==> src/rtl/seg_decoder.sv <==
// seg_decoder: recovers character codes from an active-low 7-segment drive
// bus (bit7 = decimal point, bits 6:0 = segments g..a).
// A pattern must be seen STABLE_CYCLES times in a row before it is decoded.
// The result is then presented with a valid/ready handshake.
// Optional feature: define SEG_DECODER_ERRCNT_EN to count accepted characters
// that did not match the decode table (saturating at 255). When the macro is
// not defined, err_count is tied to 0.
//
// state | meaning
// TRACK | watching led for a stable pattern that is new
// EMIT  | presenting a latched character, waiting for out_ready
module seg_decoder #(
    parameter int STABLE_CYCLES = 4
) (
    input  logic       clk,
    input  logic       reset,
    input  logic [7:0] led,
    input  logic       alpha,
    output logic       out_valid,
    input  logic       out_ready,
    output logic [7:0] value,
    output logic       known,
    output logic       dp,
    output logic [7:0] err_count
);

    typedef enum logic {
        TRACK = 1'b0,
        EMIT  = 1'b1
    } state_t;

    localparam logic [7:0] CNT_MAX = 8'(STABLE_CYCLES - 1);
    // With a single required sample the live bus is trusted immediately,
    // so a pattern can be emitted on the first cycle it appears.
    localparam bit ONE_SHOT = (STABLE_CYCLES == 1);

    state_t     state_q, state_d;
    logic [7:0] cand_q, cand_d;
    logic [7:0] cnt_q, cnt_d;
    logic [7:0] value_q, value_d;
    logic       known_q, known_d;
    logic       dp_q, dp_d;
    logic       first_q, first_d;
    logic [7:0] last_q, last_d;
    logic [7:0] emit_q, emit_d;

    logic [7:0] dec_value;
    logic       dec_known;
    logic       stable;
    logic       new_pat;

    // Table lookup on the live segment bits; alpha picks letters for shapes
    // that are also hex digits.
    always_comb begin
        dec_value = 8'hFF;
        dec_known = 1'b1;
        case (led[6:0])
            7'b1111111: dec_value = 8'd127;
            7'b0100100: dec_value = 8'd2;
            7'b0110000: dec_value = 8'd3;
            7'b0011001: dec_value = 8'd4;
            7'b0000010: dec_value = 8'd6;
            7'b1111000: dec_value = 8'd7;
            7'b0000000: dec_value = 8'd8;
            7'b0010000: dec_value = 8'd9;
            7'b0000011: dec_value = 8'd11;
            7'b0000110: dec_value = 8'd14;
            7'b0001110: dec_value = 8'd15;
            7'b1001000: dec_value = 8'd78;
            7'b0001100: dec_value = 8'd80;
            7'b0000111: dec_value = 8'd84;
            7'b0001001: dec_value = 8'd88;
            7'b1000000: dec_value = alpha ? 8'd79 : 8'd0;
            7'b1111001: dec_value = alpha ? 8'd73 : 8'd1;
            7'b0010010: dec_value = alpha ? 8'd83 : 8'd5;
            7'b0001000: dec_value = alpha ? 8'd65 : 8'd10;
            7'b1000110: dec_value = alpha ? 8'd67 : 8'd12;
            7'b0100001: dec_value = alpha ? 8'd68 : 8'd13;
            default: begin
                dec_value = 8'hFF;
                dec_known = 1'b0;
            end
        endcase
    end

    // Next-state: candidate/stability tracking plus the TRACK/EMIT handshake.
    always_comb begin
        state_d = state_q;
        cand_d  = cand_q;
        cnt_d   = cnt_q;
        value_d = value_q;
        known_d = known_q;
        dp_d    = dp_q;
        first_d = first_q;
        last_d  = last_q;
        emit_d  = emit_q;

        if (led != cand_q) begin
            cand_d = led;
            cnt_d  = 8'd0;
        end else if (cnt_q != CNT_MAX) begin
            cnt_d = cnt_q + 8'd1;
        end

        stable  = ONE_SHOT | ((led == cand_q) && (cnt_q == CNT_MAX));
        new_pat = first_q | (led != last_q);

        case (state_q)
            TRACK: begin
                if (stable && new_pat) begin
                    state_d = EMIT;
                    value_d = dec_value;
                    known_d = dec_known;
                    dp_d    = ~led[7];
                    emit_d  = led;
                end
            end
            EMIT: begin
                if (out_ready) begin
                    state_d = TRACK;
                    last_d  = emit_q;
                    first_d = 1'b0;
                end
            end
            default: state_d = TRACK;
        endcase
    end

    // State and datapath registers with synchronous reset.
    always_ff @(posedge clk) begin
        if (reset) begin
            state_q <= TRACK;
            cand_q  <= 8'hFF;
            cnt_q   <= 8'd0;
            value_q <= 8'd0;
            known_q <= 1'b0;
            dp_q    <= 1'b0;
            first_q <= 1'b1;
            last_q  <= 8'hFF;
            emit_q  <= 8'hFF;
        end else begin
            state_q <= state_d;
            cand_q  <= cand_d;
            cnt_q   <= cnt_d;
            value_q <= value_d;
            known_q <= known_d;
            dp_q    <= dp_d;
            first_q <= first_d;
            last_q  <= last_d;
            emit_q  <= emit_d;
        end
    end

    assign out_valid = (state_q == EMIT);
    assign value     = value_q;
    assign known     = known_q;
    assign dp        = dp_q;

`ifdef SEG_DECODER_ERRCNT_EN
    logic [7:0] err_q;

    // Count unknown characters as they are handed over, stopping at 255.
    always_ff @(posedge clk) begin
        if (reset) begin
            err_q <= 8'd0;
        end else if ((state_q == EMIT) && out_ready && !known_q && (err_q != 8'hFF)) begin
            err_q <= err_q + 8'd1;
        end
    end

    assign err_count = err_q;
`else
    assign err_count = 8'd0;
`endif

endmodule

==> config.mk <==
export PLATFORM = ihp-sg13g2
export DESIGN_NAME = seg_decoder
export DESIGN_NICKNAME = d
export VERILOG_FILES = /design/src/rtl/seg_decoder.sv
export SDC_FILE = /design/constraint.sdc
export NUM_CORES = 1
export LEC_CHECK = 0
export BUFFER_PORTS_ARGS = -buffer_cell sg13g2_buf_2
export CAP_MARGIN = 10
export CELL_PAD_IN_SITES_DETAIL_PLACEMENT = 0
export CELL_PAD_IN_SITES_GLOBAL_PLACEMENT = 1
export CORE_ASPECT_RATIO = 0.5
export CORE_MARGIN = 24
export CORE_UTILIZATION = 35
export CTS_CLUSTER_SIZE = 7
export DETAILED_ROUTE_END_ITERATION = 7
export GPL_TIMING_DRIVEN = 0
export PLACE_DENSITY_LB_ADDON = 0.05
export RECOVER_POWER = 50
export SLEW_MARGIN = 40
export SYNTH_ARGS = -nofsm -noshare
export SYNTH_HDL_FRONTEND = slang
export SYNTH_SLANG_ARGS = --single-unit
export TNS_END_PERCENT = 5
==> constraint.sdc <==
create_clock -name clk -period 3.1 [get_ports clk]
set_clock_uncertainty 0.15 [all_clocks]
set_input_delay 0.775 -clock clk [delete_from_list [all_inputs] [get_ports clk]]
set_output_delay 0.775 -clock clk [all_outputs]
set_load 0.05 [all_outputs]
==> impl_metrics.toml, run 1 <==
[timing]
holdWs_ns = 0.155
maxSlewViolCount = 0
drv_fanout = 0
max_slew_margin = 0.855
fin_crit_sh = 0.800
period_needed_ns = 2.48
setup_viol = 0
worst_pin_slew_ns = 0.364
finalHoldViolCount = 0
fmax_mhz = 403
rsz0062_at_grt = "false"
fin_tns_setup_ns = 0

[floorplan]
boundaryPins = 31
die_w_um = 217
rows = 21
die_y_um = 132
num_tap_cells = 0
core_area_mm2 = 0.0134
die-area_mm2 = 0.0287
start_util = 0.373

[finish]
multi_input_area_mm2 = 0.00236
utilization = 0.437
diodes = 0
nFillCells = 853
ff_latch_area_mm2 = 0.00216
drive_gt1_frac = 0.0764
syn2layout_area_growth_pct = 17.3
nNetsFinal = 429
final_area_mm2 = 0.00585

[status]
status = "finished clean"

[critical_path]
required_ns = 3.00
cp-end-kind = "register"
cp_num_buf_inv = 4
cp_slowest_stage_delay_ns = 0.33
cp_top_family = "simple AND/OR/NAND/NOR gates"
r2r_cells = 8
path_cells = "buf_8 -> buf_1 -> xor2_1 -> nor4_2 -> nand2_2 -> nor4_2 -> buf_2 -> buf_1 -> nand2b_1 -> a21oi_1"
cp_data_arrival_time_ns = 2.38
rr_endpoint = "dp$_SDFFE_PP0P_"
crit_type = "input pin to register"
rrSetupSlack_ns = 1.30
cp-start-kind = "input pin"
slowest_stage = "nor4_2"
crit_fanout = 8
r2r-start = "cnt_q[0]$_SDFFE_PP0P_"

[clock_tree]
clock-root-buffer = "buf_8"
ctsHoldBuffers = 0
cts.clk_slew.worst_paths_ns = 0.03
clock_path_buffers = 2
cts_buffers = 9
cts_sinks = 44
cts_resized = 0
postCtsSetupRepairBufs = 0
cts_tree = "built"
cts_max_level = 3
clkLatencyLatePin_ns = 0.18

[pwr]
ir_drop_mv = 2.05
p_int_uw = 988
powerDensity_mw_per_mm2 = 206
p_sw_frac = 0.178
combPwrFrac = 0.087
p_total_mw = 1.20
p_leak_nw = 490
power.net_switching_uw = 214
seqPwrFrac = 0.612
pwr-share-clk = 0.302

[drt]
wl_metal2_um = 5600
wl_per_cell_um = 26.5
via_per_inst = 5.81
drt-pass1-iter-count = 4
drt_iter0_drc = 174
route.metal4.wl_um = 275
drt_wl_total_um = 11100
drtAntennaViolNets = 0
route.detailed.drc = 0
vias = 2435
dr_wl_metal3_um = 5250

[global_routing]
antenna_found_initial = 0
gr-total-overflow = 0
grt_max_degree = 9
grt_use_total = 0.0531
first_global_vias = 2507
grt_pass1_wl_um = 17100

[yosys]
synth_comb_area_leader = "simple AND/OR/NAND/NOR gates"
synthCells = 317
synth.distinct_cells = 34
synth_compound_area_frac = 0.0826
synth-xor-area-share = 0.0728
postSynthAreaPerCell_um2 = 15.7
synth_mux_area_frac = 0.00728
synth-main-ff-cell = "dfrbpq_1"
ys_top_cells_by_area = "dfrbpq_1, nand3_1, xor2_1"
synth_area_leader_cell = "dfrbpq_1"
seq_area_frac_synth = 0.432
yosysWarnings = 1
synth_simple_gate_area_frac = 0.311
syn_area_mm2 = 0.00498
netlist.area_leader.share = 0.432
yosys_register_bits = 44

[placement]
placed_area_mm2 = 0.00566
io_buffers = 17
hpwl_um = 9040
gp_congestion = 0.468

[worst_hold_path]
min_to = "dp$_SDFFE_PP0P_"
hold_path_class = "register to register"
whs_path_depth = 2
hp-start = "dp$_SDFFE_PP0P_"

[job]
maxCapViolCount = 0
[through the flow]
stage	setup WS, ns	instances
after floorplan	1.06	367
after global placement	0.785	384
after detailed placement	0.459	406
after CTS	0.648	419
after global routing	0.527	419
final	0.620	419
[metal layers]
| metal | share of wire | vias up | track usage |
|---|---|---|---|
| Metal4 | 0.025 | 0 | 0.00155 |
| Metal1 | - | 1278 | - |
| Metal3 | 0.47 | 67 | 0.0902 |
| Metal5 | 0 | - | 0 |
| Metal2 | 0.50 | 1090 | 0.125 |
[worst max-delay path by stage]
stage            from                    end  slack, ns  cells past startpoint
2_1_floorplan  led[1]  value[6]$_SDFFE_PP0P_       1.06                      9
3_3_place_gp   led[3]  value[0]$_SDFFE_PP0P_       0.79                      9
3_5_place_dp   led[0]  value[6]$_SDFFE_PP0P_       0.46                     11
4_1_cts        led[0]  value[6]$_SDFFE_PP0P_       0.65                     11
5_1_grt        led[0]  value[0]$_SDFFE_PP0P_       0.53                     10
6_report       led[0]        dp$_SDFFE_PP0P_       0.62                     10
[cell usage after synthesis (9+ instances only)]
library cell / instances
nor2b_1: 13
a21oi_1: 15
nand2_1: 25
nor4_1: 10
nand3_1: 33
xnor2_1: 11
nor2_1: 24
or2_1: 9
dfrbpq_1: 44
buf_1: 15
inv_1: 10
xor2_1: 14
o21ai_1: 12
[cell families (layout without fill, tap and decap cells)]
kind of cell    after synthesis  in the layout
compound gates               40             40
xor+xnor                     25             25
buf+inv                      41             93
flops                        44             44
mux                           2              2
other cells                   2             52
simple gates                163            163
[tightest hold or removal path, delay by kind of cell, from the launching register on]
kind	cells	cell delay, ns
AND/OR/NAND/NOR	1	0.03
flip-flops	1	0.17
AO/OA/AOI/OAI	1	0.06
[sequential cells by signal, summed over array words and instances (netlist names)]
register and cells:
cand_q 8, cnt_q 8, dp 1, emit_q 8
first_q 1, known 1, last_q 8, out_valid 1
value 8
[layout make-up]
class                   count  area share
inverters                  10     0.00931
clock buffers               9      0.0363
multi-input cells         230       0.404
clock inverters             4     0.00372
plain buffers              31      0.0633
repair buffers             39      0.0500
tie cells                  52      0.0646
flip-flops and latches     44       0.369
[power by group through the flow]
stage | registers [mW] | logic, mW | clock network [mW]
after floorplan | 0.741 | 0.0754 | 0
after global placement | 0.741 | 0.0984 | 0
after detailed placement | 0.741 | 0.103 | 0
after CTS | 0.735 | 0.104 | 0.373
after global routing | 0.735 | 0.115 | 0.396
final | 0.735 | 0.104 | 0.362
[cells in the final DEF (no fill, tap or decap), drive strengths merged, types with 9 or more instances in the layout]
cell    synthesis  final
nor4           14     14
xor2           14     14
tiehi           1     44
inv            10     14
xnor2          11     11
nand2          26     26
a21oi          15     15
dfrbpq         44     44
or2             9      9
o21ai          12     12
nor2b          13     13
buf            31     79
nor2           24     24
nand3          33     33
Note: power is estimated with default switching activity, not from simulation.
==> run 2: changes to the inputs <==
ABC_AREA = 1   (was default)
clock period = 2.1 ns   (was 3.1 ns; I/O delays follow)
==> run 2 against run 1 <==
Compared with the run above: non-clock buffer count shrank 27; via count shrank 12%; clock power increased by 52%; clock-buffer cell count unchanged; register-to-register slack got worse by 0.74 ns; first-iteration DRC count is 39% lower; cell count down 0.48%; sequential share of layout area increased by 2.8 points; critical path depth increased by 2; synthesized cell count up 3.5%.
==> impl_metrics.toml, run 2 <==
[global_routing]
grt_max_degree = 9
grt_use_total = 0.0495
gr-total-overflow = 0
antenna_found_initial = 0
first_global_vias = 2289
grt_pass1_wl_um = 14900

[timing]
layout_setup_ws_ns = 0.202
period_needed_ns = 1.90
maxSlewViolCount = 0
worst_pin_slew_ns = 0.270
setup_viol = 0
max_slew_margin = 0.892
rsz0062_at_grt = "false"
fin_crit_sh = 0.904
fmax_mhz = 527
finalHoldViolCount = 0
drv_fanout = 0

[yosys]
synthCells = 328
synth.distinct_cells = 29
synth-main-ff-cell = "dfrbpq_1"
yosys_register_bits = 44
yosysWarnings = 1
postSynthAreaPerCell_um2 = 14.1
synth_area_leader_cell = "dfrbpq_1"
netlist.area_leader.share = 0.465
ys_top_cells_by_area = "dfrbpq_1, nand2_1, nor2_1"
syn_area_mm2 = 0.00464
yosysMostFrequentCell = "dfrbpq_1"
ys_top_cells_by_count = "dfrbpq_1, nand2_1, nor2_1"
seq_area_frac_synth = 0.465

[critical_path]
cp_top_family = "simple AND/OR/NAND/NOR gates"
rr_endpoint = "value[5]$_SDFFE_PP0P_"
crit_fanout = 8
path_cells = "buf_8 -> buf_2 -> inv_2 -> nand2_2 -> buf_1 -> nor2_1 -> nor2_1 -> nand3_1 -> nor2_1 -> nand3_1 -> nand3_1 -> nor2b_1"
slowest_stage = "buf_1"
r2r-start = "cnt_q[0]$_SDFFE_PP0P_"
rrSetupSlack_ns = 0.56
cp_slowest_stage_delay_ns = 0.17
required_ns = 2.00
r2r_cells = 11
cp-end-kind = "register"
cp-start-kind = "input pin"
cp_num_buf_inv = 4
cp_data_arrival_time_ns = 1.80
crit_type = "input pin to register"

[finish]
drive_gt1_frac = 0.0935
nNetsFinal = 427
diodes = 0
syn2layout_area_growth_pct = 17.1
layout_common_cells = "dfrbpq_1, tiehi, nand2_1, inv_1, nor2_1"
nFillCells = 784

[drt]
vias = 2140
drt-pass1-iter-count = 4
route.metal4.wl_um = 84
wl_per_cell_um = 22.7
dr_wl_metal3_um = 4490
drtAntennaViolNets = 0
drt_wl_total_um = 9480
via_per_inst = 5.13
drt_iter0_drc = 106
route.detailed.drc = 0
wl_metal2_um = 4910

[clock_tree]
clock-root-buffer = "buf_8"
cts_sinks = 44
clkLatencyLatePin_ns = 0.18
cts_tree = "built"
cts_max_level = 3
clock_path_buffers = 2
cts_buffers = 9
ctsHoldBuffers = 0
cts_resized = 0
postCtsSetupRepairBufs = 0
cts.clk_slew.worst_paths_ns = 0.03

[floorplan]
core_area_mm2 = 0.0123
die-area_mm2 = 0.0273
die_y_um = 129
boundaryPins = 31
rows = 20
die_w_um = 211
num_tap_cells = 0
start_util = 0.377

[placement]
io_buffers = 19
dp_slack_ns = -0.110
gp_congestion = 0.484
hpwl_um = 7770

[job]
maxCapViolCount = 0

[pwr]
powerDensity_mw_per_mm2 = 322
p_total_mw = 1.75
p_leak_nw = 448
ir_drop_mv = 9.90

[worst_hold_path]
min_to = "dp$_SDFFE_PP0P_"
whs_path_depth = 2
hp-start = "dp$_SDFFE_PP0P_"
hold_path_class = "register to register"

[status]
status = "finished clean"
## run 2: cell count changes after synthesis, moves of 9 or more
| cell | previous run | this run |
|---|---|---|
| nand2_1 | 25 | 41 |
| nand3_1 | 33 | 16 |
| nor2_1 | 24 | 40 |
| o21ai_1 | 12 | 23 |
| inv_1 | 10 | 37 |
| nor3_1 | 6 | 19 |
| a21oi_1 | 15 | 24 |
## run 2: area by class of cell
class	count	area (µm²)	share of cell area
Sequential cell	44	2160	0.397
Multi-Input combinational cell	223	2030	0.374
Tie cell	52	377	0.0695
Inverter	42	238	0.0438
Clock buffer	9	212	0.0391
Timing Repair Buffer	26	203	0.0374
Buffer	17	191	0.0351
Clock inverter	4	21.8	0.00401
## run 2: how the worst max path moves through the flow
stage | start | endpoint | depth (start not counted)
after floorplan | led[6] | value[0]$_SDFFE_PP0P_ | 11
after global placement | led[4] | value[1]$_SDFFE_PP0P_ | 12
after detailed placement | led[5] | emit_q[3]$_SDFFE_PP1P_ | 14
after CTS | led[5] | emit_q[3]$_SDFFE_PP1P_ | 14
after global routing | led[5] | value[1]$_SDFFE_PP0P_ | 13
final | led[5] | value[5]$_SDFFE_PP0P_ | 12
## run 2: report_power, final
| group | switching [mW] | total (mW) | internal, mW |
|---|---|---|---|
| clock | 0.231 | 0.552 | 0.321 |
| sequential | 0.00192 | 1.09 | 1.08 |
| combinational | 0.0752 | 0.110 | 0.0349 |
## run 2: cells by family (layout without fill, tap and decap cells)
logic type	after synthesis	after routing	synth area share
xor gates and xnor gates	14	14	0.0438
AOI/OAI and AO/OA	54	54	0.111
DFF	44	44	0.465
other	2	52	0.00313
buffers and inverters	59	98	0.0924
and+or+nand+nor	155	155	0.285
## run 2: through the flow
| step | utilization | hold slack, ns | instances | area (µm²) | setup TNS, ns |
|---|---|---|---|---|---|
| floorplan | - | 0.129 | 378 | 5000 | 0 |
| global placement | 0.420 | 0.141 | 397 | 5170 | 0 |
| detailed placement | 0.424 | 0.144 | 404 | 5220 | -0.871 |
| CTS | 0.444 | 0.155 | 417 | 5460 | 0 |
| global route | 0.441 | 0.167 | 417 | 5430 | 0 |
| finish | 0.441 | 0.152 | 417 | 5430 | 0 |
## run 2: metal layers
layer	part of all wire	up-vias	global-route usage
Metal3	0.47	21	0.0843
Metal1	-	1200	-
Metal2	0.52	919	0.118
Metal5	0	-	0
Metal4	0.0089	0	0
## run 2: worst reg2reg max path, stage delays in order (launching register included)
cell      delay (ns)
dfrbpq_1        0.21
nand2_1         0.10
nor4_2          0.17
inv_1           0.10
nor2_1          0.07
nand2_1         0.07
nor2b_2         0.07
buf_8           0.09
buf_2           0.10
buf_2           0.15
o21ai_1         0.09
nor2b_1         0.06
==> run 3: changes to the inputs <==
clock period = 2.4 ns   (was 2.1 ns; I/O delays follow)
==> run 3 against run 2 <==
Compared with the run above: setup slack improved by 0.13 ns; sequential cell count unchanged; power shrank 12%; sequential share of layout area about the same; routed wire length rose by 0.12%; non-clock buffer count stayed put; clock power decreased by 12%; register-to-register slack improved by 0.23 ns; via count hardly changed; largest power group unchanged.
==> impl_metrics.toml, run 3 (synthesized netlist as in run 2, its figures left out) <==
[status]
status = "finished clean"

[drt]
via_per_inst = 5.13
route.detailed.drc = 0
vias = 2139
drtAntennaViolNets = 0
drt-pass1-iter-count = 4
route.metal4.wl_um = 56
dr_wl_metal3_um = 4470
wl_metal2_um = 4960
drt_wl_total_um = 9490
drt_iter0_drc = 97
wl_per_cell_um = 22.8

[finish]
drive_gt1_frac = 0.0911
nNetsFinal = 427
nFillCells = 784
multi_input_area_mm2 = 0.00204
layout_common_cells = "dfrbpq_1, tiehi, nand2_1, inv_1, nor2_1"
ff_latch_area_mm2 = 0.00216
diodes = 0
syn2layout_area_growth_pct = 17.2
final_area_mm2 = 0.00543

[pwr]
p_total_mw = 1.53
pwr-share-clk = 0.316
p_int_mw = 1.26
power.net_switching_uw = 271
combPwrFrac = 0.063
seqPwrFrac = 0.620
ir_drop_mv = 8.69
powerDensity_mw_per_mm2 = 282
p_leak_nw = 448
p_sw_frac = 0.177

[global_routing]
grt_use_total = 0.0495
antenna_found_initial = 0
grt_pass1_wl_um = 14900
grt_max_degree = 9
first_global_vias = 2289
gr-total-overflow = 0

[critical_path]
crit_fanout = 8
cp_data_arrival_time_ns = 1.96
crit_type = "input pin to register"
cp-start-kind = "input pin"
required_ns = 2.29
cp-end-kind = "register"

[timing]
drv_fanout = 0
fin_tns_setup_ns = 0
worst_pin_slew_ns = 0.268
max_slew_margin = 0.893
rsz0062_at_grt = "false"
fin_crit_sh = 0.860
fmax_mhz = 485
holdWs_ns = 0.152
finalHoldViolCount = 0
setup_viol = 0
maxSlewViolCount = 0
period_needed_ns = 2.06

[clock_tree]
cts.clk_slew.worst_paths_ns = 0.03
clock_path_buffers = 2
clock-root-buffer = "buf_8"
cts_resized = 0
cts_tree = "built"
cts_sinks = 44
postCtsSetupRepairBufs = 0
clkLatencyLatePin_ns = 0.18
ctsHoldBuffers = 0
cts_buffers = 9
cts_max_level = 3

[placement]
gp_congestion = 0.484
placed_area_mm2 = 0.00522
io_buffers = 19
hpwl_um = 7770

[floorplan]
num_tap_cells = 0
die_w_um = 211
die_y_um = 129
rows = 20
start_util = 0.377
die-area_mm2 = 0.0273
core_area_mm2 = 0.0123
boundaryPins = 31

[job]
maxCapViolCount = 0

[worst_hold_path]
hold_path_class = "register to register"
## run 3: cell types whose count changed in the layout (fill, tap and decap cells not counted)
cell | before | now
buf_2 | 9 | 7
buf_1 | 30 | 32
nor3_1 | 20 | 19
nor3_2 | 1 | 2
## run 3: metal layers
| layer | vias to the layer above | share of wire | track usage |
|---|---|---|---|
| Metal1 | 1201 | - | - |
| Metal2 | 924 | 0.52 | 0.118 |
| Metal3 | 14 | 0.47 | 0.0843 |
| Metal4 | 0 | 0.0059 | 0 |
| Metal5 | - | 0 | 0 |
## run 3: metrics by stage
| stage | setup WS (ns) | util | std cells |
|---|---|---|---|
| finish | 0.336 | 0.442 | 417 |
| global route | 0.177 | 0.442 | 417 |
| CTS | 0.312 | 0.444 | 417 |
| detailed placement | 0.115 | 0.424 | 404 |
| global placement | 0.340 | 0.420 | 397 |
| floorplan | 0.696 | - | 378 |
## run 3: path summary, 6_finish.rpt
path,start,end,slack [ns],cells past startpoint
max,led[5],emit_q[5]$_SDFFE_PP1P_,0.34,14
max reg2reg,cnt_q[0]$_SDFFE_PP0P_,emit_q[5]$_SDFFE_PP1P_,0.79,11
min reg2reg,dp$_SDFFE_PP0P_,dp$_SDFFE_PP0P_,0.15,2
min,dp$_SDFFE_PP0P_,dp$_SDFFE_PP0P_,0.15,2
## run 3: layout make-up
| class | count | area share |
|---|---|---|
| Multi-Input combinational cell | 223 | 0.375 |
| Timing Repair Buffer | 26 | 0.0367 |
| Inverter | 42 | 0.0438 |
| Clock inverter | 4 | 0.00401 |
| Sequential cell | 44 | 0.397 |
| Tie cell | 52 | 0.0695 |
| Buffer | 17 | 0.0351 |
| Clock buffer | 9 | 0.0391 |
## run 3: power groups by stage
stage	sequential, mW	clock (mW)	combinational [mW]
after floorplan	0.957	0	0.0689
after global placement	0.957	0	0.0934
after detailed placement	0.958	0	0.0950
after CTS	0.949	0.493	0.0953
after global routing	0.949	0.519	0.109
final	0.949	0.484	0.0969
## run 3: worst max-delay path, cell delays in order
cell	delay, ns
buf_8	0.05
buf_1	0.18
xnor2_1	0.13
nand2_1	0.08
nor3_2	0.07
nand2_1	0.11
inv_2	0.05
nand2_1	0.07
nor2b_2	0.07
buf_8	0.09
buf_2	0.10
buf_1	0.20
a21oi_1	0.11
o21ai_1	0.05
